**src/rtl/dl_mul_arbiter_pkg.sv**
```systemverilog
// Shared FPU definitions for the DLfloat16 multiplier arbiter slice.
// Holds the multiplier op-codes, the DLfloat16 width, the exception-flag
// bit positions and a small index-wrap helper used by the round-robin search.
package dl_mul_arbiter_pkg;

  localparam int DLF_W  = 16;
  localparam int FLAG_W = 5;

  localparam logic [3:0] OP_MUL = 4'b0010;
  localparam logic [3:0] OP_NOP = 4'b0000;

  // Exception flag vector layout: {invalid, inexact, overflow, underflow, div_zero}
  localparam int FLG_INVALID   = 4;
  localparam int FLG_INEXACT   = 3;
  localparam int FLG_OVERFLOW  = 2;
  localparam int FLG_UNDERFLOW = 1;
  localparam int FLG_DIV_ZERO  = 0;

  // (base + off) modulo n, assuming base < n and off < n.
  function automatic int wrap_add(input int base, input int off, input int n);
    int sum;
    sum = base + off;
    return (sum >= n) ? (sum - n) : sum;
  endfunction

endpackage

```
**src/rtl/dl_mul_arbiter_if.sv**
```systemverilog
// Request / response bundle of the multiplier arbiter.
//   req_valid/req_a/req_b/req_ready : per-requester issue handshake
//   rsp_valid/rsp_id/rsp_data/rsp_flags/rsp_ready : shared response channel
// slave  = arbiter view, master = requesters plus response consumer.
interface dl_mul_arbiter_if
  import dl_mul_arbiter_pkg::*;
#(
  parameter int N_REQ = 4
) ();

  localparam int ID_W = $clog2(N_REQ);

  logic [N_REQ-1:0]       req_valid;
  logic [DLF_W*N_REQ-1:0] req_a;
  logic [DLF_W*N_REQ-1:0] req_b;
  logic [N_REQ-1:0]       req_ready;

  logic                   rsp_valid;
  logic [ID_W-1:0]        rsp_id;
  logic [DLF_W-1:0]       rsp_data;
  logic [FLAG_W-1:0]      rsp_flags;
  logic                   rsp_ready;

  modport slave (
    input  req_valid, req_a, req_b, rsp_ready,
    output req_ready, rsp_valid, rsp_id, rsp_data, rsp_flags
  );

  modport master (
    output req_valid, req_a, req_b, rsp_ready,
    input  req_ready, rsp_valid, rsp_id, rsp_data, rsp_flags
  );

endinterface

```
**src/rtl/dl_rsp_fifo.sv**
```systemverilog
// Synchronous response FIFO with occupancy count.
//   clk, rst_n : clock, asynchronous active-low reset
//   push_i/data_i : write request and entry
//   pop_i         : remove head entry (ignored while empty)
//   data_o        : head entry, empty_o : no entries, count_o : occupancy
// Push and pop may happen in the same cycle, also while full, in which case
// the head is retired and the new entry takes a slot in the same edge.
module dl_rsp_fifo #(
  parameter int DEPTH = 2,
  parameter int W     = 8
) (
  input  logic                       clk,
  input  logic                       rst_n,
  input  logic                       push_i,
  input  logic [W-1:0]               data_i,
  input  logic                       pop_i,
  output logic [W-1:0]               data_o,
  output logic                       empty_o,
  output logic [$clog2(DEPTH+1)-1:0] count_o
);

  localparam int PW = (DEPTH > 1) ? $clog2(DEPTH) : 1;
  localparam int CW = $clog2(DEPTH + 1);

  logic [W-1:0]  mem_q [DEPTH];
  logic [PW-1:0] wr_q, rd_q;
  logic [CW-1:0] cnt_q, cnt_d;
  logic          do_push_s, do_pop_s;

  assign do_pop_s  = pop_i & (cnt_q != CW'(0));
  assign do_push_s = push_i & ((cnt_q != CW'(DEPTH)) | do_pop_s);

  // Next occupancy from the qualified push/pop pair.
  always_comb begin
    cnt_d = cnt_q;
    case ({do_push_s, do_pop_s})
      2'b10:   cnt_d = cnt_q + CW'(1);
      2'b01:   cnt_d = cnt_q - CW'(1);
      default: cnt_d = cnt_q;
    endcase
  end

  // Storage, pointers and occupancy.
  always_ff @(posedge clk or negedge rst_n) begin
    if (!rst_n) begin
      wr_q  <= '0;
      rd_q  <= '0;
      cnt_q <= '0;
      for (int k = 0; k < DEPTH; k++) begin
        mem_q[k] <= '0;
      end
    end else begin
      cnt_q <= cnt_d;
      if (do_push_s) begin
        mem_q[wr_q] <= data_i;
        wr_q        <= (wr_q == PW'(DEPTH - 1)) ? PW'(0) : wr_q + PW'(1);
      end
      if (do_pop_s) begin
        rd_q <= (rd_q == PW'(DEPTH - 1)) ? PW'(0) : rd_q + PW'(1);
      end
    end
  end

  assign data_o  = mem_q[rd_q];
  assign empty_o = (cnt_q == CW'(0));
  assign count_o = cnt_q;

endmodule

```
**src/rtl/dl_mul_arbiter.sv**
```systemverilog
// Round-robin arbiter sharing one DLfloat16 multiplier among N_REQ requesters.
//   clk, rst_n          : clock, asynchronous active-low reset (shared with multiplier)
//   bus (slave)         : request handshake and shared response channel
//   mul_a_o, mul_b_o    : multiplier operands (zero when idle)
//   mul_ena_o           : OP_MUL when issuing, otherwise OP_NOP
//   mul_result_i        : registered multiplier result, low 16 bits returned
//   mul_flags_i         : exception flags of that result
//   busy_o              : an operation is in flight or a response is queued
// Issue is credit-limited so every result in the tag pipeline is guaranteed a
// FIFO slot; responses therefore leave strictly in issue order.
module dl_mul_arbiter
  import dl_mul_arbiter_pkg::*;
#(
  parameter int N_REQ      = 4,
  parameter int MUL_LAT    = 1,
  parameter int FIFO_DEPTH = 2
) (
  input  logic                clk,
  input  logic                rst_n,
  dl_mul_arbiter_if.slave     bus,
  output logic [DLF_W-1:0]    mul_a_o,
  output logic [DLF_W-1:0]    mul_b_o,
  output logic [3:0]          mul_ena_o,
  input  logic [19:0]         mul_result_i,
  input  logic [FLAG_W-1:0]   mul_flags_i,
  output logic                busy_o
);

  localparam int ID_W  = $clog2(N_REQ);
  localparam int ENT_W = ID_W + DLF_W + FLAG_W;
  localparam int CNT_W = $clog2(FIFO_DEPTH + 1);
  localparam int INF_W = $clog2(MUL_LAT + 1);
  localparam int USE_W = $clog2(FIFO_DEPTH + MUL_LAT + 2);

  logic               run_q;
  logic [ID_W-1:0]    rr_ptr_q, rr_ptr_d;
  logic [MUL_LAT-1:0] tag_vld_q;
  logic [ID_W-1:0]    tag_id_q [MUL_LAT];

  logic [CNT_W-1:0]   fifo_cnt_s;
  logic               fifo_empty_s;
  logic [ENT_W-1:0]   fifo_head_s;
  logic [ENT_W-1:0]   push_data_s;
  logic               push_s, pop_s;
  logic [INF_W-1:0]   inflight_s;
  logic [USE_W-1:0]   used_s;
  logic               can_issue_s, found_s, issue_s;
  logic [ID_W-1:0]    win_s;
  logic [N_REQ-1:0]   grant_s;
  logic               unused_s;

  assign unused_s = ^mul_result_i[19:16];

  // Holds off grants until the first edge after reset release, so req_ready
  // stays low while rst_n is asserted regardless of req_valid.
  always_ff @(posedge clk or negedge rst_n) begin
    if (!rst_n) begin
      run_q <= 1'b0;
    end else begin
      run_q <= 1'b1;
    end
  end

  // Number of operations currently travelling through the multiplier.
  always_comb begin
    inflight_s = '0;
    for (int k = 0; k < MUL_LAT; k++) begin
      inflight_s = inflight_s + INF_W'(tag_vld_q[k]);
    end
  end

  // credit = FIFO_DEPTH - count - inflight + pop > 0, rearranged so no
  // intermediate term can go negative.
  assign pop_s       = ~fifo_empty_s & bus.rsp_ready;
  assign used_s      = USE_W'(fifo_cnt_s) + USE_W'(inflight_s);
  assign can_issue_s = run_q & (used_s < (USE_W'(FIFO_DEPTH) + USE_W'(pop_s)));

  // Round-robin search: scanned from the far end so the requester closest
  // to rr_ptr is the last (winning) write.
  always_comb begin : rr_search
    logic [ID_W-1:0] idx;
    found_s = 1'b0;
    win_s   = '0;
    idx     = '0;
    for (int k = N_REQ - 1; k >= 0; k--) begin
      idx     = ID_W'(wrap_add(int'(rr_ptr_q), k, N_REQ));
      win_s   = bus.req_valid[idx] ? idx : win_s;
      found_s = found_s | bus.req_valid[idx];
    end
  end

  assign issue_s       = found_s & can_issue_s;
  assign grant_s       = issue_s ? ({{(N_REQ-1){1'b0}}, 1'b1} << win_s) : '0;
  assign bus.req_ready = grant_s;
  assign rr_ptr_d      = issue_s ? ID_W'(wrap_add(int'(win_s), 1, N_REQ)) : rr_ptr_q;

  // Multiplier operand and enable steering.
  always_comb begin
    if (issue_s) begin
      mul_a_o   = bus.req_a[int'(win_s)*DLF_W +: DLF_W];
      mul_b_o   = bus.req_b[int'(win_s)*DLF_W +: DLF_W];
      mul_ena_o = OP_MUL;
    end else begin
      mul_a_o   = '0;
      mul_b_o   = '0;
      mul_ena_o = OP_NOP;
    end
  end

  // Round-robin pointer and the {valid, id} tag shift register that tracks
  // each operation alongside the multiplier pipeline.
  always_ff @(posedge clk or negedge rst_n) begin
    if (!rst_n) begin
      rr_ptr_q  <= '0;
      tag_vld_q <= '0;
      for (int k = 0; k < MUL_LAT; k++) begin
        tag_id_q[k] <= '0;
      end
    end else begin
      rr_ptr_q     <= rr_ptr_d;
      tag_vld_q[0] <= issue_s;
      tag_id_q[0]  <= win_s;
      for (int k = 1; k < MUL_LAT; k++) begin
        tag_vld_q[k] <= tag_vld_q[k-1];
        tag_id_q[k]  <= tag_id_q[k-1];
      end
    end
  end

  assign push_s      = tag_vld_q[MUL_LAT-1];
  assign push_data_s = {tag_id_q[MUL_LAT-1], mul_result_i[DLF_W-1:0], mul_flags_i};

  dl_rsp_fifo #(
    .DEPTH (FIFO_DEPTH),
    .W     (ENT_W)
  ) u_rsp_fifo (
    .clk     (clk),
    .rst_n   (rst_n),
    .push_i  (push_s),
    .data_i  (push_data_s),
    .pop_i   (pop_s),
    .data_o  (fifo_head_s),
    .empty_o (fifo_empty_s),
    .count_o (fifo_cnt_s)
  );

  // Response fields are forced to zero while the FIFO is empty so stale
  // storage never shows on the channel.
  assign bus.rsp_valid = ~fifo_empty_s;
  assign bus.rsp_id    = fifo_empty_s ? '0 : fifo_head_s[ENT_W-1 -: ID_W];
  assign bus.rsp_data  = fifo_empty_s ? '0 : fifo_head_s[FLAG_W +: DLF_W];
  assign bus.rsp_flags = fifo_empty_s ? '0 : fifo_head_s[FLAG_W-1:0];

  assign busy_o = (inflight_s != INF_W'(0)) | ~fifo_empty_s;

endmodule

```
**src/flat_wrapper.sv**
```systemverilog
// flat-port wrapper written by rule: the top's interface ports become plain ports
module dl_mul_arbiter_flat import dl_mul_arbiter_pkg::*;
#(
  parameter int N_REQ      = 4,
  parameter int MUL_LAT    = 1,
  parameter int FIFO_DEPTH = 2
)
  (clk, rst_n, mul_a_o, mul_b_o, mul_ena_o, mul_result_i, mul_flags_i, busy_o, bus_req_valid, bus_req_a, bus_req_b, bus_rsp_ready, bus_req_ready, bus_rsp_valid, bus_rsp_id, bus_rsp_data, bus_rsp_flags);
  dl_mul_arbiter_if #(.N_REQ(N_REQ)) bus_i ();
  input  logic clk;
  input  logic rst_n;
  output logic [DLF_W-1:0] mul_a_o;
  output logic [DLF_W-1:0] mul_b_o;
  output logic [3:0] mul_ena_o;
  input  logic [19:0] mul_result_i;
  input  logic [FLAG_W-1:0] mul_flags_i;
  output logic busy_o;
  input wire logic [$bits(bus_i.req_valid)-1:0] bus_req_valid;
  input wire logic [$bits(bus_i.req_a)-1:0] bus_req_a;
  input wire logic [$bits(bus_i.req_b)-1:0] bus_req_b;
  input wire logic [$bits(bus_i.rsp_ready)-1:0] bus_rsp_ready;
  output wire logic [$bits(bus_i.req_ready)-1:0] bus_req_ready;
  output wire logic [$bits(bus_i.rsp_valid)-1:0] bus_rsp_valid;
  output wire logic [$bits(bus_i.rsp_id)-1:0] bus_rsp_id;
  output wire logic [$bits(bus_i.rsp_data)-1:0] bus_rsp_data;
  output wire logic [$bits(bus_i.rsp_flags)-1:0] bus_rsp_flags;
  assign bus_i.req_valid = bus_req_valid;
  assign bus_i.req_a = bus_req_a;
  assign bus_i.req_b = bus_req_b;
  assign bus_i.rsp_ready = bus_rsp_ready;
  assign bus_req_ready = bus_i.req_ready;
  assign bus_rsp_valid = bus_i.rsp_valid;
  assign bus_rsp_id = bus_i.rsp_id;
  assign bus_rsp_data = bus_i.rsp_data;
  assign bus_rsp_flags = bus_i.rsp_flags;
  dl_mul_arbiter #(.N_REQ(N_REQ), .MUL_LAT(MUL_LAT), .FIFO_DEPTH(FIFO_DEPTH)) u_core (.clk(clk), .rst_n(rst_n), .bus(bus_i), .mul_a_o(mul_a_o), .mul_b_o(mul_b_o), .mul_ena_o(mul_ena_o), .mul_result_i(mul_result_i), .mul_flags_i(mul_flags_i), .busy_o(busy_o));
endmodule
```
**config.mk**
```make
export PLATFORM = asap7
export DESIGN_NAME = dl_mul_arbiter_flat
export DESIGN_NICKNAME = d
export VERILOG_FILES = /design/src/rtl/dl_mul_arbiter_pkg.sv /design/src/rtl/dl_mul_arbiter_if.sv /design/src/rtl/dl_rsp_fifo.sv /design/src/rtl/dl_mul_arbiter.sv /design/src/flat_wrapper.sv
export SDC_FILE = /design/constraint.sdc
export NUM_CORES = 1
export LEC_CHECK = 0
export ABC_CLOCK_PERIOD_IN_PS = 310
export BUFFER_PORTS_ARGS = -buffer_cell BUFx2_ASAP7_75t_R
export CAP_MARGIN = 20
export CORE_MARGIN = 2
export CORE_UTILIZATION = 46
export CORNER = BC
export DETAILED_ROUTE_END_ITERATION = 7
export MAX_ROUTING_LAYER = M5
export PLACE_DENSITY_LB_ADDON = 0.25
export SYNTH_ARGS = -nofsm -noshare
export SYNTH_HDL_FRONTEND = slang
export SYNTH_SLANG_ARGS = --single-unit
```
**constraint.sdc**
```tcl
# times in ps, capacitances in fF
create_clock -name clk -period 310 [get_ports clk]
set_input_delay 77.5 -clock clk [delete_from_list [all_inputs] [get_ports clk]]
set_output_delay 77.5 -clock clk [all_outputs]
set_load 0.5 [all_outputs]
```
**asap7_excerpts/config.mk**
```make
# Some lines of asap7/config.mk
# The design's config.mk overrides what is set with ?=.
export DONT_USE_CELLS          = *x1p*_ASAP7* *xp*_ASAP7*
export DONT_USE_CELLS          += SDF* ICG*
export IO_PLACER_H             ?= M4
export IO_PLACER_V             ?= M5
export MIN_ROUTING_LAYER       ?= M2
export MIN_CLK_ROUTING_LAYER   ?= M4
export MAX_ROUTING_LAYER       ?= M7
```
**asap7_excerpts/tech.lef**
```lef
# Some lines of asap7/lef/asap7_tech_1x_201209.lef
LAYER M2
  TYPE ROUTING ;
  DIRECTION HORIZONTAL ;
  WIDTH 0.018 ;
  PITCH 0.045 0.036 ;
END M2
LAYER M3
  TYPE ROUTING ;
  DIRECTION VERTICAL ;
  PITCH 0.036 ;
  WIDTH 0.018 ;
END M3
LAYER M4
  TYPE ROUTING ;
  DIRECTION HORIZONTAL ;
  PITCH 0.048 ;
  WIDTH 0.024 ;
END M4
LAYER M5
  TYPE ROUTING ;
  DIRECTION VERTICAL ;
  PITCH 0.048 ;
  WIDTH 0.024 ;
END M5
LAYER M6
  TYPE ROUTING ;
  DIRECTION HORIZONTAL ;
  PITCH 0.064 ;
  WIDTH 0.032 ;
END M6
LAYER M7
  TYPE ROUTING ;
  DIRECTION VERTICAL ;
  PITCH 0.064 ;
  WIDTH 0.032 ;
  TYPE ROUTING ;
  DIRECTION VERTICAL ;
END M7
# Some lines of asap7/lef/asap7sc7p5t_28_R_1x_220121a.lef
SITE asap7sc7p5t
  CLASS CORE ;
  SIZE 0.054 BY 0.270 ;
END asap7sc7p5t
```
**asap7_excerpts/setRC.tcl**
```tcl
# Some lines of asap7/setRC.tcl
# kohm/um and fF/um, for estimates until the routed wires are extracted.
set_layer_rc -layer M2 -resistance 4.62311E-02 -capacitance 1.84542E-01
set_layer_rc -layer M3 -resistance 3.63251E-02 -capacitance 1.53955E-01
set_layer_rc -layer M4 -resistance 2.03083E-02 -capacitance 1.89434E-01
set_layer_rc -layer M5 -resistance 1.93005E-02 -capacitance 1.71593E-01
set_layer_rc -layer M6 -resistance 1.18619E-02 -capacitance 1.76146E-01
set_layer_rc -layer M7 -resistance 1.25311E-02 -capacitance 1.47030E-01
set_wire_rc -signal -resistance 3.23151E-02 -capacitance 1.73323E-01
set_wire_rc -clock -resistance 5.13971E-02 -capacitance 1.44549E-01
```
**asap7_excerpts/cells.lib**
```liberty
/* Excerpt of the cell library that the flow read, with its values unchanged. It holds, for a
   selection of cell families, the type with the most instances after synthesis of run 1. It also
   covers part of the worst setup path after layout of run 1. Some of that path's arcs have their
   delay table, with only the index points near the path's slews and loads. Of an arc's conditions,
   only those that set its delay on the path are kept. The other tables are samples, cut to their
   first index points. Units and nominal conditions, the same in each file, are given once.
   Everything else is left out. */
/* asap7/lib/NLDM/asap7sc7p5t_AO_RVT_FF_nldm_211120.lib.gz */
library (asap7sc7p5t_AO_RVT_FF_nldm_211120) {
  delay_model : table_lookup;
  capacitive_load_unit (1,ff);
  leakage_power_unit : "1pW";
  time_unit : "1ps";
  voltage_unit : "1V";
  nom_temperature : 0;
  nom_voltage : 0.77;
  operating_conditions (PVT_0P77V_0C) {
    process : 1;
    temperature : 0;
    voltage : 0.77;
  }
  lu_table_template (delay_template_7x7_x1) {
    variable_1 : input_net_transition;
    variable_2 : total_output_net_capacitance;
  }
  cell (AO221x2_ASAP7_75t_R) {
    area : 0.16038;
    pin (Y) {
      direction : output;
      function : "(A1 * A2) + (B1 * B2) + (C)";
      timing () {
        related_pin : "C";
        timing_sense : positive_unate;
        timing_type : combinational;
        when : "(A1 * !A2 * B1 * !B2)";
        cell_fall (delay_template_7x7_x1) {
          index_1 ("5, 10, 20");
          index_2 ("1.44, 2.88, 5.76, 11.52");
          values ( \
            "25.6064, 28.5583, 33.2913, 41.2124", \
            "26.7387, 29.6882, 34.4328, 42.3714", \
            "28.9955, 31.9456, 36.6931, 44.6344" \
          );
        }
      }
    }
    pin (A1) {
      direction : input;
      capacitance : 0.523944;
    }
    pin (A2) {
      direction : input;
      capacitance : 0.489429;
    }
    pin (B1) {
      direction : input;
      capacitance : 0.570629;
    }
    pin (B2) {
      direction : input;
      capacitance : 0.537131;
    }
    pin (C) {
      direction : input;
      capacitance : 0.533998;
    }
  }
}
/* asap7/lib/NLDM/asap7sc7p5t_INVBUF_RVT_FF_nldm_220122.lib.gz */
library (asap7sc7p5t_INVBUF_RVT_FF_nldm_211120) {
  lu_table_template (delay_template_7x7_x1) {
    variable_1 : input_net_transition;
    variable_2 : total_output_net_capacitance;
  }
  cell (BUFx2_ASAP7_75t_R) {
    area : 0.0729;
    leakage_power () {
      value : 86.9786;
    }
    pin (Y) {
      direction : output;
      function : "A";
    }
    pin (A) {
      direction : input;
      capacitance : 0.577042;
    }
  }
  cell (BUFx6f_ASAP7_75t_R) {
    area : 0.1458;
    pin (Y) {
      direction : output;
      function : "A";
      timing () {
        related_pin : "A";
        timing_sense : positive_unate;
        timing_type : combinational;
        cell_rise (delay_template_7x7_x1) {
          index_1 ("20, 40, 80");
          index_2 ("5.76, 11.52");
          values ( \
            "17.0001, 19.9247", \
            "20.5212, 23.5191", \
            "25.1298, 28.2278" \
          );
        }
      }
    }
    pin (A) {
      direction : input;
      capacitance : 1.33316;
    }
  }
  cell (INVx4_ASAP7_75t_R) {
    area : 0.08748;
    pin (Y) {
      direction : output;
      function : "!A";
      timing () {
        related_pin : "A";
        timing_sense : negative_unate;
        timing_type : combinational;
        cell_rise (delay_template_7x7_x1) {
          index_1 ("20, 40");
          index_2 ("5.76, 11.52, 23.04");
          values ( \
            "11.3592, 15.9754, 23.7326", \
            "15.041, 21.2557, 30.6438" \
          );
        }
      }
    }
    pin (A) {
      direction : input;
      capacitance : 2.5933;
    }
  }
}
/* asap7/lib/NLDM/asap7sc7p5t_OA_RVT_FF_nldm_211120.lib.gz */
library (asap7sc7p5t_OA_RVT_FF_nldm_211120) {
  lu_table_template (delay_template_7x7_x1) {
    variable_1 : input_net_transition;
    variable_2 : total_output_net_capacitance;
  }
  cell (OA21x2_ASAP7_75t_R) {
    area : 0.10206;
    pin (Y) {
      direction : output;
      function : "(A1 * B) + (A2 * B)";
      timing () {
        related_pin : "A2";
        timing_sense : positive_unate;
        timing_type : combinational;
        cell_fall (delay_template_7x7_x1) {
          index_1 ("5, 10");
          index_2 ("1.44, 2.88, 5.76");
          values ( \
            "16.8908, 19.3758, 23.4994", \
            "18.2879, 20.7219, 24.8418" \
          );
        }
      }
    }
    pin (A1) {
      direction : input;
      capacitance : 0.618357;
    }
    pin (A2) {
      direction : input;
      capacitance : 0.64849;
    }
    pin (B) {
      direction : input;
      capacitance : 0.636321;
    }
  }
  cell (OA31x2_ASAP7_75t_R) {
    area : 0.2187;
    leakage_power () {
      value : 137.086;
    }
    pin (Y) {
      direction : output;
      function : "(A1 * B1) + (A2 * B1) + (A3 * B1)";
    }
    pin (A1) {
      direction : input;
      capacitance : 0.976859;
    }
    pin (A2) {
      direction : input;
      capacitance : 0.981166;
    }
    pin (A3) {
      direction : input;
      capacitance : 1.15869;
    }
    pin (B1) {
      direction : input;
      capacitance : 0.556164;
    }
  }
}
/* asap7/lib/NLDM/asap7sc7p5t_SIMPLE_RVT_FF_nldm_211120.lib.gz */
library (asap7sc7p5t_SIMPLE_RVT_FF_nldm_250407) {
  lu_table_template (delay_template_7x7) {
    variable_1 : input_net_transition;
    variable_2 : total_output_net_capacitance;
  }
  cell (AND2x2_ASAP7_75t_R) {
    area : 0.08748;
    pin (Y) {
      direction : output;
      function : "(A * B)";
      timing () {
        related_pin : "A";
        timing_sense : positive_unate;
        timing_type : combinational;
        cell_fall (delay_template_7x7) {
          index_1 ("40, 80");
          index_2 ("1.44, 2.88");
          values ( \
            "25.0816, 27.4386", \
            "32.54, 35.0937" \
          );
        }
      }
    }
    pin (A) {
      direction : input;
      capacitance : 0.565527;
    }
    pin (B) {
      direction : input;
      capacitance : 0.577011;
    }
  }
  cell (AND3x1_ASAP7_75t_R) {
    area : 0.08748;
    cell_leakage_power : 64.4823;
    leakage_power () {
      value : 64.4823;
    }
    pin (Y) {
      direction : output;
      function : "(A * B * C)";
    }
    pin (A) {
      direction : input;
      capacitance : 0.653322;
    }
    pin (B) {
      direction : input;
      capacitance : 0.612447;
    }
    pin (C) {
      direction : input;
      capacitance : 0.645417;
    }
  }
}
/* asap7/lib/NLDM/asap7sc7p5t_SEQ_RVT_FF_nldm_220123.lib */
library (asap7sc7p5t_SEQ_RVT_FF_nldm_220123) {
  power_lut_template (passive_power_template_7x1) {
    variable_1 : input_transition_time;
  }
  cell (DFFASRHQNx1_ASAP7_75t_R) {
    area : 0.37908;
    leakage_power () {
      value : 190.671;
    }
    pin (QN) {
      direction : output;
      function : "IQN";
    }
    pin (CLK) {
      direction : input;
      capacitance : 0.503152;
      internal_power () {
        when : "(!D * !RESETN * !SETN * !QN)";
        rise_power (passive_power_template_7x1) {
          index_1 ("5, 10, 20");
          values ( \
            "0.3345, 0.32966, 0.324972" \
          );
        }
      }
    }
    pin (D) {
      direction : input;
      capacitance : 0.623429;
    }
    pin (RESETN) {
      direction : input;
      capacitance : 0.802909;
    }
    pin (SETN) {
      direction : input;
      capacitance : 1.16446;
    }
    ff (IQN,IQNN) {
      clear : "!SETN";
      clocked_on : "CLK";
      next_state : "!D";
      preset : "!RESETN";
    }
  }
}
```
* Yosys cells after proc, flatten, opt, wreduce, memory -nomap -nowiden *
Index checks and enable logic that the tools add are counted.

operators by class
  order comparisons = 13
  add/sub/neg operators = 15
  shift-type cells = 3
  eq/ne operators = 3
  reductions and logical operators = 4
  muxes and demuxes = 33
  bitwise logic cells = 13

operators by type and width
  operator                                                                      count
  64-bit by 7-bit indexed part select with 16-bit output                        2
  23-bit two-way mux                                                            4
  16-bit two-way mux                                                            3
  46-bit bitwise mux                                                            1
  23-bit demux with 1-bit select                                                1
  2-bit two-way mux                                                             11
  3-bit greater-or-equal comparator, second input constant                      4
  2-bit by 3-bit less-than comparator with 1-bit output, second input constant  4
  2-bit by 1-bit subtractor with 2-bit output, second input constant            6
  1-bit binary-select mux with 2-bit select                                     4
  2-bit by 1-bit adder with 3-bit output, second input constant                 2
  2-bit by 2-bit adder with 3-bit output, second input constant                 2
  1-bit two-way mux                                                             6
  1-bit AND                                                                     5
  5-bit two-way mux                                                             1
  1-bit OR                                                                      5
  2-bit greater-or-equal comparator, second input constant                      2
  4-bit two-way mux                                                             1
  1-bit NOT with 2-bit output                                                   2
  2-bit one-hot mux with 2 select lines                                         1
  2-bit nonzero test                                                            2
  1-bit by 2-bit left shift with 4-bit output, first input constant             1
  2-bit by 1-bit adder with 3-bit output                                        1
  2-bit by 1-bit adder with 3-bit output, first input constant                  1
  other kinds (11)                                                              12

word-level totals
  output and inout bits = 65
  bits in registers = 56

* Logic depth before layout (Yosys ltp) *
Gate-level depths: netlist of run 1.

  depth after elaboration = 12
  depth in mapped cells = 9

* By module *
A second synthesis of run 1 with hierarchy kept.

second synthesis, totals
  cells, all modules = 556
  area total of the unflattened synthesis = 76.676 um^2

modules (own cells, without submodules)
  module          sequential area each (um^2)  cells an instance  times used  area an instance (um^2)
  dl_mul_arbiter  2.274                        319                1           39.293
  dl_rsp_fifo     18.954                       237                1           37.383

* Worst setup path before layout of run 1 *
No wires, ideal clock.

  kind = input to output
  from = input port bus_req_valid[3]
  to = output port mul_a_o[0]
  data required time = 232.5 ps
  buffers on the path = 3
  setup slack = 5.0 ps
  stages = 9
  arrival time = 227.5 ps
  cell sequence = INVx1 > AO221x1 > BUFx3 > OR3x1 > BUFx6f > INVx6 > BUFx6f > AND3x1 > OA31x2

on the way
  longest elaborated chain between the ends = 8
  elaborated cells between the ends (all ways) = 18
  those cells by class = shift (1); mux (13); bitwise (4)

ends and longest elaborated chain
  element                                                 RTL line                                    text
  start: declaration                                      flat_wrapper.sv:18                          input wire logic [$bits(bus_i.req_valid)-1:0] bus_req_valid;
  1-bit binary-select mux with 2-bit select               dl_mul_arbiter.sv:87, dl_mul_arbiter.sv:88
  1-bit two-way mux (implied by the code)                 dl_mul_arbiter.sv:87, dl_mul_arbiter.sv:88
  2-bit two-way mux (4 in a row)                          dl_mul_arbiter.sv:87                        win_s = bus.req_valid[idx] ? idx : win_s;
  64-bit by 7-bit indexed part select with 16-bit output  dl_mul_arbiter.sv:100                       mul_a_o = bus.req_a[int'(win_s)*DLF_W +: DLF_W];
  16-bit two-way mux *                                    dl_mul_arbiter.sv:99                        if (issue_s) begin
  end: declaration                                        flat_wrapper.sv:12                          output logic [DLF_W-1:0] mul_a_o;

Every way passes the cells marked *; elsewhere a longest branch is shown, timed or not. The select of a mux whose other input is x is not followed.

* Worst setup path after layout of run 1 *
  from = register u_core.rr_ptr_q[1]
  to = output port mul_a_o[13]

on the way
  longest elaborated chain between the ends = 11
  elaborated cells between the ends (all ways) = 33
  those cells by class = add/sub (7); order compare (4); shift (1); mux (17); bitwise (4)

ends and longest elaborated chain
  element                                                                                                  RTL line                                    text
  start: declaration                                                                                       dl_mul_arbiter.sv:36                        logic [ID_W-1:0] rr_ptr_q, rr_ptr_d;
  start signal: assignment                                                                                 dl_mul_arbiter.sv:120                       rr_ptr_q <= rr_ptr_d;
  2-bit by 2-bit adder with 3-bit output                                                                   dl_mul_arbiter_pkg.sv:22                    sum = base + off;
  3-bit greater-or-equal comparator / 2-bit by 1-bit subtractor with 2-bit output (equally long branches)  dl_mul_arbiter_pkg.sv:23                    return (sum >= n) ? (sum - n) : sum;
  2-bit two-way mux                                                                                        dl_mul_arbiter_pkg.sv:23
  1-bit binary-select mux with 2-bit select                                                                dl_mul_arbiter.sv:87, dl_mul_arbiter.sv:88
  1-bit two-way mux (implied by the code)                                                                  dl_mul_arbiter.sv:87, dl_mul_arbiter.sv:88
  2-bit two-way mux (4 in a row)                                                                           dl_mul_arbiter.sv:87
  64-bit by 7-bit indexed part select with 16-bit output                                                   dl_mul_arbiter.sv:100
  16-bit two-way mux *                                                                                     dl_mul_arbiter.sv:99

Marks and branches as above.

* Cells and area after synthesis of run 1, for the excerpt's cell types *
cells by type
  cell type         count  area (um^2)
  AND3x1            73     6.386
  OA31x2            64     13.997
  BUFx2             57     4.155
  DFFASRHQNx1       56     21.228
  OA21x2            40     4.082
  AND2x2            24     2.100
  BUFx6f            5      0.729
  other types (19)  217    19.814
  total             536    72.492

* Cell delays on the worst setup path of the routed design of run 1 *
With extracted wires. A load is pins plus wire; the timer also models wire resistance, so a delay can differ from the table's value at that load.

launch
  kind = register to output
  clock arrival at the launching flip-flop = 44.5 ps

arcs
  cell type    timing arc  edges         input wire delay (ps)  slew at the input (ps)  fanout  load (fF)  arc delay (ps)  output arrival (ps)
  DFFASRHQNx1  CLK -> QN   rise -> fall  0.0                    22.4                    6       5.28       58.9            103.4
  AND2x2       A -> Y      fall -> fall  1.4                    40.9                    1       0.69       24.0            128.8
  OA21x2       A2 -> Y     fall -> fall  0.1                    6.6                     1       0.61       15.9            144.8
  AO221x2      C -> Y      fall -> fall  0.0                    6.1                     2       4.61       31.0            175.8
  INVx4        A -> Y      fall -> rise  1.3                    20.5                    5       10.61      14.8            191.9
  BUFx6f       A -> Y      rise -> rise  0.9                    22.1                    14      10.84      19.3            212.2
  AND3x1       C -> Y      rise -> rise  1.4                    16.0                    1       1.20       20.2            233.9
  OA31x2       A1 -> Y     rise -> rise  0.1                    12.2                    1       0.81       21.8            255.7
  BUFx2        A -> Y      rise -> rise  0.1                    7.9                     1       1.49       13.7            269.6

at the end point
  arrival time = 269.8 ps
  data required time = 232.5 ps
  setup slack = -37.3 ps

==> results.md, run 1 <==
* Status: complete, but fails checks
* Failing checks: negative setup slack
* Synth unique cells at 26
* GRT overflow at 0
* Cts bufs inserted at 5
* Root Driver: BUFx4
* Final WS setup at -37.30 ps
* Final count of hold timing violations at 0
* Mapped Avg Cell Area at roughly 0.14 sq um
* Crit path capture type: output pin
* Starting Density at 47.83%
* Wire per inst at about 2.4 um
* Total track usage at 11.60%
* Tcrit/Tclk final at 112.0%
* Crit path max fanout at 14
* Async set-reset flop share out of synthesis at 100.0%
* RSZ-0062 raised after global routing: yes
* Setup violators final at 36
* Data arrival, critical path at 270 ps
* Fmax at approximately 2900 MHz
* Top post-synthesis cells by count: 73 x AND3x1, 64 x OA31x2, 57 x BUFx2
* Drt total wl at 2150 um
* Vias at between 6000 and 7000
* Pleak at 50.70 nW
* Fin nets at 953
* Max IR drop VDD at 7121 uV
* Syn Inst Count at 536
* Synth Flop Type: DFFASRHQNx1
* Reg2reg start: u_core.u_rsp_fifo.count_o[1]
* CTS tree: built
* PortBufs at 217
* Mapped Area at 72.49 sq um
* Min cycle time layout at 347.3 ps
* Top cell type's share of synthesized area at 29.28%
* Die Ht at between 15 and 20 um
* 1st-pass router iterations at 4
* HPWL Detailed at 1679 um
* Cells after DPL at 872
* Register area share after synthesis at about 29%
* Largest net degree at the start of global routing at 57
* Layout Skew at 3.474 ps
* Worst Hold Class: register to register
* CTS H-tree lvls at 2
* Reg2reg setup slack at 78 ps
* Ys Warns at 1
* Worst-margin pin slew at 196.2 ps
* Reg2Reg Capture Point: u_core.u_rsp_fifo.mem_q[41]
* Hold Path Sink: u_core.u_rsp_fifo.mem_q[44]
* Path depth of the worst reg2reg path at 6
* CP Launch Type: register
* Number of global-route vias before repair at 6095
* Global-route wire length before repair at 3183 um
* DRC viols at 0
* Post-route ant nets at 0
* Die Width at 16.55 um
* Tightest hold margin at a little over 40 ps
* Reg clk slew, reported paths at 22 ps
* Die footprint at between 200 and 300 sq um
* Hold Crit Start: u_core.tag_id_q[0]
* Ports at 225
* Clock Sinks at 56
* Worst hold path depth at 1
* PD cells at 23180 mW/mm^2
* N_diodes at 0
* Avg Vias per Cell at 7.080
* Synth area leader: DFFASRHQNx1
* Relative slew slack at 38.69%
* Worst-case clock buffer depth at 2
* Area delta synth->final at 30.29%
* Fin util at 62.32%
* CP startpoint: u_core.rr_ptr_q[1]
* Worst-Skew Late Latency at 45 ps
* Required time of the critical path at 233 ps
* GP Congestion at 0.6477
* Max-slew violation count at 0
* Max cap viols at 0
* Share of layout cells above drive strength 1 at 58.06%
* Post-Layout Cell Count at 884
* Synth area leaders: DFFASRHQNx1 29%, OA31x2 19%, OA211x2 9.0%
* Core area at 151.6 sq um
* FP Rows at 45
* Register bit total from synthesis at 56
* Most instantiated library cell after synthesis: AND3x1
* TNS Setup at -1181 ps
* Crit Path Class: register to output pin
* Detailed Route Iter0 Violations at 150
* Dpl ws at -21.78 ps
==> metal layers <==
| metal | routed length (um) | global-route usage (%) |
|---|---|---|
| M6 | 0 | - |
| M2 | 652 | 16.19 |
| M7 | 0 | - |
| M4 | 385 | 7.143 |
| M3 | 944 | 16.28 |
| M5 | 167 | 4.644 |
==> layout by cell type (no fill, tap or decap), types with 2 or more instances in the layout <==
cell	count
AO21x1	49
NOR2x1	27
AOI21x1	4
DFFASRHQNx1	56
BUFx6f	19
XNOR2x2	4
INVx1	33
OA211x2	56
NAND2x1	27
AND2x2	24
BUFx4	5
TIELOx1	3
BUFx3	43
TIEHIx1	57
OA21x2	40
BUFx12f	2
AND3x1	73
OA31x2	64
BUFx2	194
==> through the flow <==
stage	cell area, sq um	power [mW]
3_3_place_gp	92.32	1.975
2_1_floorplan	75.03	1.686
5_1_grt	94.45	2.275
4_1_cts	93.65	2.165
3_5_place_dp	92.32	1.996
6_report	94.45	2.189
==> power by group <==
| group | total (mW) | switching, mW | internal, mW |
|---|---|---|---|
| clock | 0.150 | 0.0838 | 0.0666 |
| sequential | 0.564 | 0.104 | 0.459 |
| combinational | 1.48 | 0.666 | 0.809 |
| total | 2.19 | 0.854 | 1.33 |
==> state kept, by name, summed over array words and instances, names as in the netlist <==
signal	cells
u_core.push_s	1
u_core.rr_ptr_q	2
u_core.run_q	1
u_core.tag_id_q	2
u_core.u_rsp_fifo.count_o	2
u_core.u_rsp_fifo.mem_q	46
u_core.u_rsp_fifo.rd_q	1
u_core.u_rsp_fifo.wr_q	1
==> area by class of cell <==
cell class              count  area, sq um
inverters                  36        1.706
multi-input cells         376        44.15
tie cells                  60        2.624
clock inverters             1      0.07290
fillers                   802        57.11
repair inverters            1       0.1021
well taps                  90        2.624
clock buffers               7       0.8165
repair buffers            257        21.13
flip-flops and latches     56        21.23
==> critical path, stage by stage (launching register included) <==
cell and delay (ps):
DFFASRHQNx1 59, AND2x2 24, OA21x2 16, AO221x2 31
INVx4 15, BUFx6f 19, AND3x1 20, OA31x2 22
BUFx2 14
==> logic make-up after synthesis <==
| kind of cell | count (synthesis) | synth area share [%] |
|---|---|---|
| and+or+nand+nor | 157 | 18.99 |
| DFF | 56 | 29.28 |
| xor gates and xnor gates | 4 | 0.8850 |
| AOI/OAI and AO/OA | 215 | 40.91 |
| other | 2 | 0.1207 |
| buffers and inverters | 102 | 9.815 |
==> how the worst max path moves through the flow <==
stage | endpoint | slack (ps) | cells past startpoint
after floorplan | mul_a_o[0] | 5 | 9
after global placement | mul_a_o[10] | -21 | 8
after detailed placement | mul_a_o[10] | -22 | 8
after CTS | mul_a_o[10] | -33 | 8
after global routing | mul_b_o[3] | -43 | 8
final | mul_a_o[13] | -37 | 8
==> what timing repair did <==
action	4_1_cts	5_1_grt
hold buffers	0	0
hold endpoints to repair	0	0
endpoints found under the setup margin	36	52
pin swaps	2	1
resized for setup	18	20
setup buffers	1	0
gates cloned	1	2
(Power assumes the default switching activity.)
==> run 2, diff against run 1 <==
--- a/config.mk
+++ b/config.mk
@@ -8,12 +8,14 @@
 export ABC_CLOCK_PERIOD_IN_PS = 310
 export BUFFER_PORTS_ARGS = -buffer_cell BUFx2_ASAP7_75t_R
 export CAP_MARGIN = 20
+export CELL_PAD_IN_SITES_DETAIL_PLACEMENT = 1
+export CELL_PAD_IN_SITES_GLOBAL_PLACEMENT = 1
 export CORE_MARGIN = 2
-export CORE_UTILIZATION = 46
+export CORE_UTILIZATION = 35
 export CORNER = BC
 export DETAILED_ROUTE_END_ITERATION = 7
 export MAX_ROUTING_LAYER = M5
-export PLACE_DENSITY_LB_ADDON = 0.25
+export PLACE_DENSITY_LB_ADDON = 0.1
 export SYNTH_ARGS = -nofsm -noshare
 export SYNTH_HDL_FRONTEND = slang
 export SYNTH_SLANG_ARGS = --single-unit
==> run 2 against run 1 <==
  * The flow still finishes with violations (negative setup slack)
  * Critical path type unchanged
  * Total power is 1.1% higher
  * Fmax up 0.28%
  * Register-to-register slack improved by 5 ps
  * Largest power group unchanged
  * Hold slack worse by 2.6 ps
  * Critical endpoint is now mul_b_o[0]
  * Critical path depth decreased by 1
==> results.md, run 2 (synthesized netlist as in run 1, its figures left out) <==
* Status: complete, but fails checks
* Failing checks: negative setup slack
* Cts bufs inserted at 5 (unchanged)
* Worst Hold Class: input pin to asynchronous set/reset pin
* Relative slew slack at 65.16% (+26 points)
* TNS Setup at -1179 ps (+1.890 ps)
* Die footprint at 338.2 sq um (+23%)
* GRT M2 Usage at 13.62% (-2.6 points)
* Pleak at 51.18 nW (+0.94%)
* Largest net degree at the start of global routing at 57 (unchanged)
* Max IR drop VDD at 5847 uV (-18%)
* Reg clk slew, reported paths at 24 ps (+2 ps)
* Fmax at 2887 MHz (+0.28%)
* Crit path max fanout at 17 (+3)
* Clock share of power at 7.6% (+0.7 points)
* Share of layout cells above drive strength 1 at 58.58% (+0.52 points)
* Total track usage at 10.65% (-0.95 points)
* Crit path capture type: output pin
* RSZ-0062 raised after global routing: yes
* Die Ht at 18.39 um (+11%)
* Cts hold-fix bufs at 0 (unchanged)
* Area of the multi-input gates at 44.15 sq um (unchanged)
* Number of fill cells at 1413 (+76%)
* Fin nets at 963 (+1.0%)
* Starting Density at 36.08% (-12 points)
* Drt total wl at 2381 um (+11%)
* Global-route wire length before repair at 3516 um (+10%)
* Max cap viols at 0 (unchanged)
* N_diodes at 0 (unchanged)
* Setup violators final at 36 (unchanged)
* Vias at 6191 (-1.1%)
* Number of global-route vias before repair at 6327 (+3.8%)
* HPWL Detailed at 1908 um (+14%)
* DRC viols at 0 (unchanged)
* 1st-pass router iterations at 3 (-1)
* Reg area at 21.23 sq um (unchanged)
* Ports at 225 (unchanged)
* Worst-Skew Late Latency at 45 ps (about the same)
* Slowest CP cell: DFFASRHQNx1
* Root Driver: BUFx4
* CP Launch Type: register
* Tcrit/Tclk final at 111.7% (-0.31 points)
* Pint at 1.352 mW (+1.3%)
* Comb power frac at 67.3% (about the same)
* Max-slew violation count at 0 (unchanged)
* Commonest non-fill, non-tap cell in the layout: BUFx2
* Most frequent cells in the layout: 186 x BUFx2, 73 x AND3x1, 65 x BUFx3
* Layout Skew at 3.758 ps (+0.2845 ps)
* M3 Use GR at 16.12% (-0.16 points)
* Wire per inst at 2.622 um (+7.8%)
* Busiest grt layer: M3
* Tightest hold margin at 38.49 ps (-2.563 ps)
* GP Congestion at 0.6137 (-5.2%)
* PortBufs at 217 (unchanged)
* Most common cell on crit path: AND3x1
* Data arrival, critical path at 269 ps (about the same)
* CTS H-tree lvls at 2 (unchanged)
* Min cycle time layout at 346.3 ps (-0.9653 ps)
* CTS tree: built
* Final count of hold timing violations at 0 (unchanged)
* PD cells at 23170 mW/mm^2 (about the same)
* Worst-margin pin slew at 111.5 ps (-84.69 ps)
* Detailed Route Iter0 Violations at 77 (-49%)
* Clock Sinks at 56 (unchanged)
* Crit Path Class: register to output pin
* Largest Register: u_core.u_rsp_fifo.mem_q
* Seq pwr share at 25.1% (-0.6 points)
* Area delta synth->final at 31.80%
* Crit-path max cell delay at 60 ps (+2 ps)
* Worst-case clock buffer depth at 2 (unchanged)
* Reg2reg setup slack at 83 ps (+5 ps)
* GRT overflow at 0 (unchanged)
* GR Layer Usage M4 at 6.787% (-0.36 points)
* Core area at 200.9 sq um (+33%)
* Switching Share at 38.94% (-0.078 points)
* Psw at 0.8622 mW (+0.93%)
* CP cell instances: AND3x1, AO221x1, OR3x2, INVx6, AND3x1, OA31x2, BUFx3
* Final WS setup at -36.33 ps (+0.9653 ps)
* Number of flip-flops in the largest register at 46 (unchanged)
* Die Width at 18.39 um (+11%)
* Required time of the critical path at 233 ps (about the same)
* FP Rows at 52 (+16%)
* Post-route ant nets at 0 (unchanged)
* Avg Vias per Cell at 6.818 (-3.7%)
[run 2: cell count changes in the layout (fill, tap and decap cells not counted), sizes merged]
cell and delta:
BUF +10
[run 2: path summary, 6_finish.rpt]
path                                     from                            to  depth (start not counted)
min in group clk           u_core.tag_id_q[0]   u_core.u_rsp_fifo.mem_q[44]                          1
max in group asynchronous               rst_n  u_core.u_rsp_fifo.count_o[0]                          2
setup / recovery           u_core.rr_ptr_q[1]                    mul_b_o[0]                          7
setup reg to reg           u_core.rr_ptr_q[1]            u_core.rr_ptr_q[1]                          8
hold reg to reg            u_core.tag_id_q[0]   u_core.u_rsp_fifo.mem_q[44]                          1
hold / removal                          rst_n    u_core.u_rsp_fifo.mem_q[4]                          2
[run 2: layout make-up]
| class | count | area share, % |
|---|---|---|
| Multi-Input combinational cell | 376 | 46.21 |
| Tap cell | 104 | 3.174 |
| Tie cell | 60 | 2.747 |
| Inverter | 36 | 1.770 |
| Timing Repair inverter | 1 | 0.1068 |
| Timing Repair Buffer | 267 | 22.71 |
| Clock inverter | 1 | 0.1068 |
| Sequential cell | 56 | 22.22 |
| Clock buffer | 7 | 0.9614 |
[run 2: timing repair]
item / CTS / global route
setup buffers: 1 / 2
pin swaps: 1 / 0
gates cloned: 0 / 1
endpoints found under the setup margin: 36 / 57
resized for setup: 23 / 14
[run 2: power groups by stage]
stage / combinational (mW) / clock [mW] / sequential (mW)
after floorplan: 1.14 / 0 / 0.542
after global placement: 1.45 / 0 / 0.560
after detailed placement: 1.46 / 0 / 0.564
after CTS: 1.49 / 0.171 / 0.555
after global routing: 1.57 / 0.178 / 0.565
final: 1.49 / 0.167 / 0.556
[run 2: metrics by stage]
stage	instances	utilization (%)	power (mW)	setup slack (ps)	area, sq um
floorplan	594	-	1.686	5.040	75.03
global placement	896	46.53	2.006	-22.07	93.49
detailed placement	896	46.53	2.026	-22.72	93.49
CTS	905	47.25	2.213	-36.16	94.93
global route	908	47.55	2.309	-44.86	95.54
finish	908	47.55	2.214	-36.33	95.54
[run 2: layer usage]
metal / up-vias / routed length [um] / share of wire, %
M7: - / 0 / 0
M2: 3352 / 733 / 31
M1: 2395 / - / -
M6: 0 / 0 / 0
M3: 335 / 1098 / 46
M5: 0 / 172 / 7.2
M4: 109 / 376 / 16
[run 2: critical path: cells and delay by family (launching register included)]
kind | cells | cell delay [ps]
buffers and inverters | 2 | 28
AOI/OAI and AO/OA | 2 | 46
and+or+nand+nor | 3 | 80
DFF | 1 | 60
==> run 3, diff against run 2 <==
--- a/config.mk
+++ b/config.mk
@@ -5,13 +5,14 @@
 export SDC_FILE = /design/constraint.sdc
 export NUM_CORES = 1
 export LEC_CHECK = 0
+export ABC_AREA = 1
 export ABC_CLOCK_PERIOD_IN_PS = 310
 export BUFFER_PORTS_ARGS = -buffer_cell BUFx2_ASAP7_75t_R
 export CAP_MARGIN = 20
 export CELL_PAD_IN_SITES_DETAIL_PLACEMENT = 1
 export CELL_PAD_IN_SITES_GLOBAL_PLACEMENT = 1
 export CORE_MARGIN = 2
-export CORE_UTILIZATION = 35
+export CORE_UTILIZATION = 36
 export CORNER = BC
 export DETAILED_ROUTE_END_ITERATION = 7
 export MAX_ROUTING_LAYER = M5
==> run 3 against run 2 <==
  * The run still ends with negative setup slack unresolved
  * Hold slack gained 4.8 ps
  * Final cell count up 21%
  * Count of clock-buffer cells in the layout unchanged
  * First-iteration DRC count is 29% higher
  * Synthesized cell count rose by 30%
  * Fmax shrank 7.0%
  * Clock skew increased by 0.29 ps
  * Flip-flop and latch count unchanged
  * Critical path depth increased by 5
  * Global-route usage fell by 0.46 points
  * Core utilization down 0.28 points
  * Critical endpoint is now mul_b_o[8]
==> results.md, run 3 <==
* Status: complete, but fails checks
* Failing checks: negative setup slack
* Number of global-route vias before repair at 7254 (+15%)
* Most instantiated library cell after synthesis: INVx1
* Area delta synth->final at 27.07%
* Final count of hold timing violations at 0 (unchanged)
* Final WS setup at -62.49 ps (-26.15 ps)
* Avg Vias per Cell at 6.216 (-8.8%)
* Crit Path Class: register to output pin
* Vias at 6850 (+11%)
* Worst-case clock buffer depth at 2 (unchanged)
* Top post-synthesis cells by count: 142 x INVx1, 125 x AOI21x1, 71 x AO21x1
* CTS H-tree lvls at 2 (unchanged)
* Ys Warns at 1 (unchanged)
* Wire per inst at 2.259 um (-14%)
* Data arrival, critical path at 295 ps (+26 ps)
* Root Driver: BUFx4
* Fin util at 47.27% (-0.28 points)
* Die footprint at 381.5 sq um (+13%)
* CTS tree: built
* M4 wire length at 331 um (-12%)
* Synth unique cells at 33 (+27%)
* Commonest non-fill, non-tap cell in the layout: BUFx2
* Async set-reset flop share out of synthesis at 100.0% (unchanged)
* Fin nets at 1149 (+19%)
* N_diodes at 0 (unchanged)
* Layout Skew at 4.046 ps (+0.2881 ps)
* Die Width at 19.53 um (+6.2%)
* Reg clk slew, reported paths at 24 ps (about the same)
* Total track usage at 10.19% (-0.46 points)
* Main combinational cell family by area after synthesis: compound AO/OA/AOI/OAI gates
* DR top layer: M5
* Compound-gate portion of the synthesized area at 33.43% (-7.5 points)
* Number of flip-flops in the largest register at 46 (unchanged)
* Worst Hold Class: input pin to register
* Cts bufs inserted at 5 (unchanged)
* Tightest hold margin at 43.28 ps (+4.786 ps)
* Core area at 233.5 sq um (+16%)
* GRT overflow at 0 (unchanged)
* RSZ-0062 raised after global routing: yes
* Ports at 225 (unchanged)
* DR WL M3 at 1115 um (+1.5%)
* Tcrit/Tclk final at 120.2% (+8.4 points)
* Register area share after synthesis at 24.44% (-4.8 points)
* Max cap viols at 0 (unchanged)
* Die Ht at 19.53 um (+6.2%)
* Largest net degree at the start of global routing at 57 (unchanged)
* Largest Register: u_core.u_rsp_fifo.mem_q
* Required time of the critical path at 233 ps (about the same)
* Fmax at 2685 MHz (-7.0%)
* FP Rows at 56 (+7.7%)
* Worst-Skew Late Latency at 45 ps (about the same)
* Mapped Area at 86.87 sq um (+20%)
* Crit path max fanout at 21 (+4)
* Most frequent cells in the layout: 214 x BUFx2, 141 x INVx1, 125 x AOI21x1
* Post-route ant nets at 0 (unchanged)
* Syn Inst Count at 696 (+30%)
* Starting Density at 37.20% (+1.1 points)
* Dpl ws at -42.58 ps (-19.85 ps)
* Synth area leaders: DFFASRHQNx1 24%, AOI21x1 17%, NOR3x1 11%
* Global-route wire length before repair at 3864 um (+9.9%)
* Post-Layout Cell Count at 1102 (+21%)
* DRT M2 WL at 820 um (+12%)
* PortBufs at 217 (unchanged)
* 1st-pass router iterations at 4 (+1)
* Top cell type's share of synthesized area at 24.44% (-4.8 points)
* Worst-margin pin slew at 199.3 ps (+87.86 ps)
* Cells after DPL at 1083 (+21%)
* Simple-Gate Fraction of Synth Area at 22.83% (+3.8 points)
* Max-slew violation count at 0 (unchanged)
* Number of fill cells at 1674 (+18%)
* HPWL Detailed at 2031 um (+6.5%)
* Min cycle time layout at 372.5 ps (+26.15 ps)
* GP Congestion at 0.5903 (-3.8%)
* Share of layout cells above drive strength 1 at 34.65% (-24 points)
* Setup violators final at 37 (+2.8%)
* Clock Sinks at 56 (unchanged)
* CP Launch Type: register
* Relative slew slack at 37.70% (-27 points)
* Adder-Cell Fraction of Synth Area at 0% (unchanged)
* Fraction of synthesized cell area in xor and xnor cells at 1.309% (+0.42 points)
* Mapped Avg Cell Area at 0.1248 sq um (-7.7%)
* Drt total wl at 2489 um (+4.5%)
* Crit path capture type: output pin
* Detailed Route Iter0 Violations at 99 (+29%)
* Register bit total from synthesis at 56 (unchanged)
* Synth Flop Type: DFFASRHQNx1
* DRC viols at 0 (unchanged)
* Synth area leader: DFFASRHQNx1
[run 3: cell count changes in the layout (fill, tap and decap cells not counted), sizes merged, moves of 64 or more]
cell   previous run  this run
INV              38       149
AOI21             4       125
OAI21             0        69
NOR3              0        64
OA31             64         0
AND3             73         3
[run 3: cell type report]
class / instances / area, sq um / share of cell area (%)
inverter: 148 / 6.998 / 6.340
timing repair inverter: 1 / 0.1166 / 0.1057
multi-input combinational: 431 / 50.56 / 45.81
tie: 60 / 2.624 / 2.377
clock buffer: 7 / 0.7582 / 0.6868
tap: 112 / 3.266 / 2.959
timing repair buffer: 286 / 24.74 / 22.41
sequential: 56 / 21.23 / 19.23
clock inverter: 1 / 0.08748 / 0.07925
[run 3: layer usage]
layer	vias up	global-route usage (%)
M7	-	-
M6	0	-
M5	0	4.290
M4	135	5.166
M3	355	14.77
M2	3624	14.49
M1	2736	-
[run 3: worst paths after layout]
| path | start | end | slack [ps] | cells past startpoint |
|---|---|---|---|---|
| min | mul_result_i[1] | u_core.u_rsp_fifo.mem_q[6] | 43 | 2 |
| min in group asynchronous | rst_n | u_core.u_rsp_fifo.mem_q[25] | 65 | 1 |
| max reg2reg | u_core.rr_ptr_q[0] | u_core.rr_ptr_q[1] | 46 | 13 |
| min reg2reg | u_core.tag_id_q[1] | u_core.u_rsp_fifo.mem_q[22] | 46 | 2 |
| max | u_core.rr_ptr_q[0] | mul_b_o[8] | -62 | 12 |
| max in group asynchronous | rst_n | u_core.u_rsp_fifo.mem_q[31] | 202 | 1 |
[run 3: per-stage QoR]
step	instance area [sq um]	setup TNS, ps
2_1_floorplan	89.40	0
3_3_place_gp	106.7	-1287
3_5_place_dp	106.7	-1367
4_1_cts	110.2	-2187
5_1_grt	110.4	-2663
6_report	110.4	-2140
[run 3: kinds of logic after synthesis]
logic type                Yosys count
other                               2
xor gates and xnor gates            7
DFF                                56
AOI/OAI and AO/OA                 267
buffers and inverters             207
and+or+nand+nor                   157
[run 3: worst max-delay path, stage by stage (launching register included)]
cell and delay, ps:
DFFASRHQNx1 49, BUFx6f 18, BUFx6f 14, XNOR2x1 20
OAI21x1 13, NAND2x1 12, OAI21x1 16, NAND2x2 18
BUFx10 24, AOI21x1 14, OAI21x1 13, AOI21x1 11
BUFx3 14
[run 3: what timing repair did]
action | CTS | global route
setup buffers | 6 | 2
cloned | 3 | 0
hold endpoints to repair | 0 | 0
setup endpoints to repair | 37 | 37
gates resized for setup | 34 | 1
pin swaps | 16 | 3
hold buffers | 0 | 0
Power of run 3 is not shown: default switching activity piles up to over one toggle a cycle in this logic, so the estimate is an artifact.
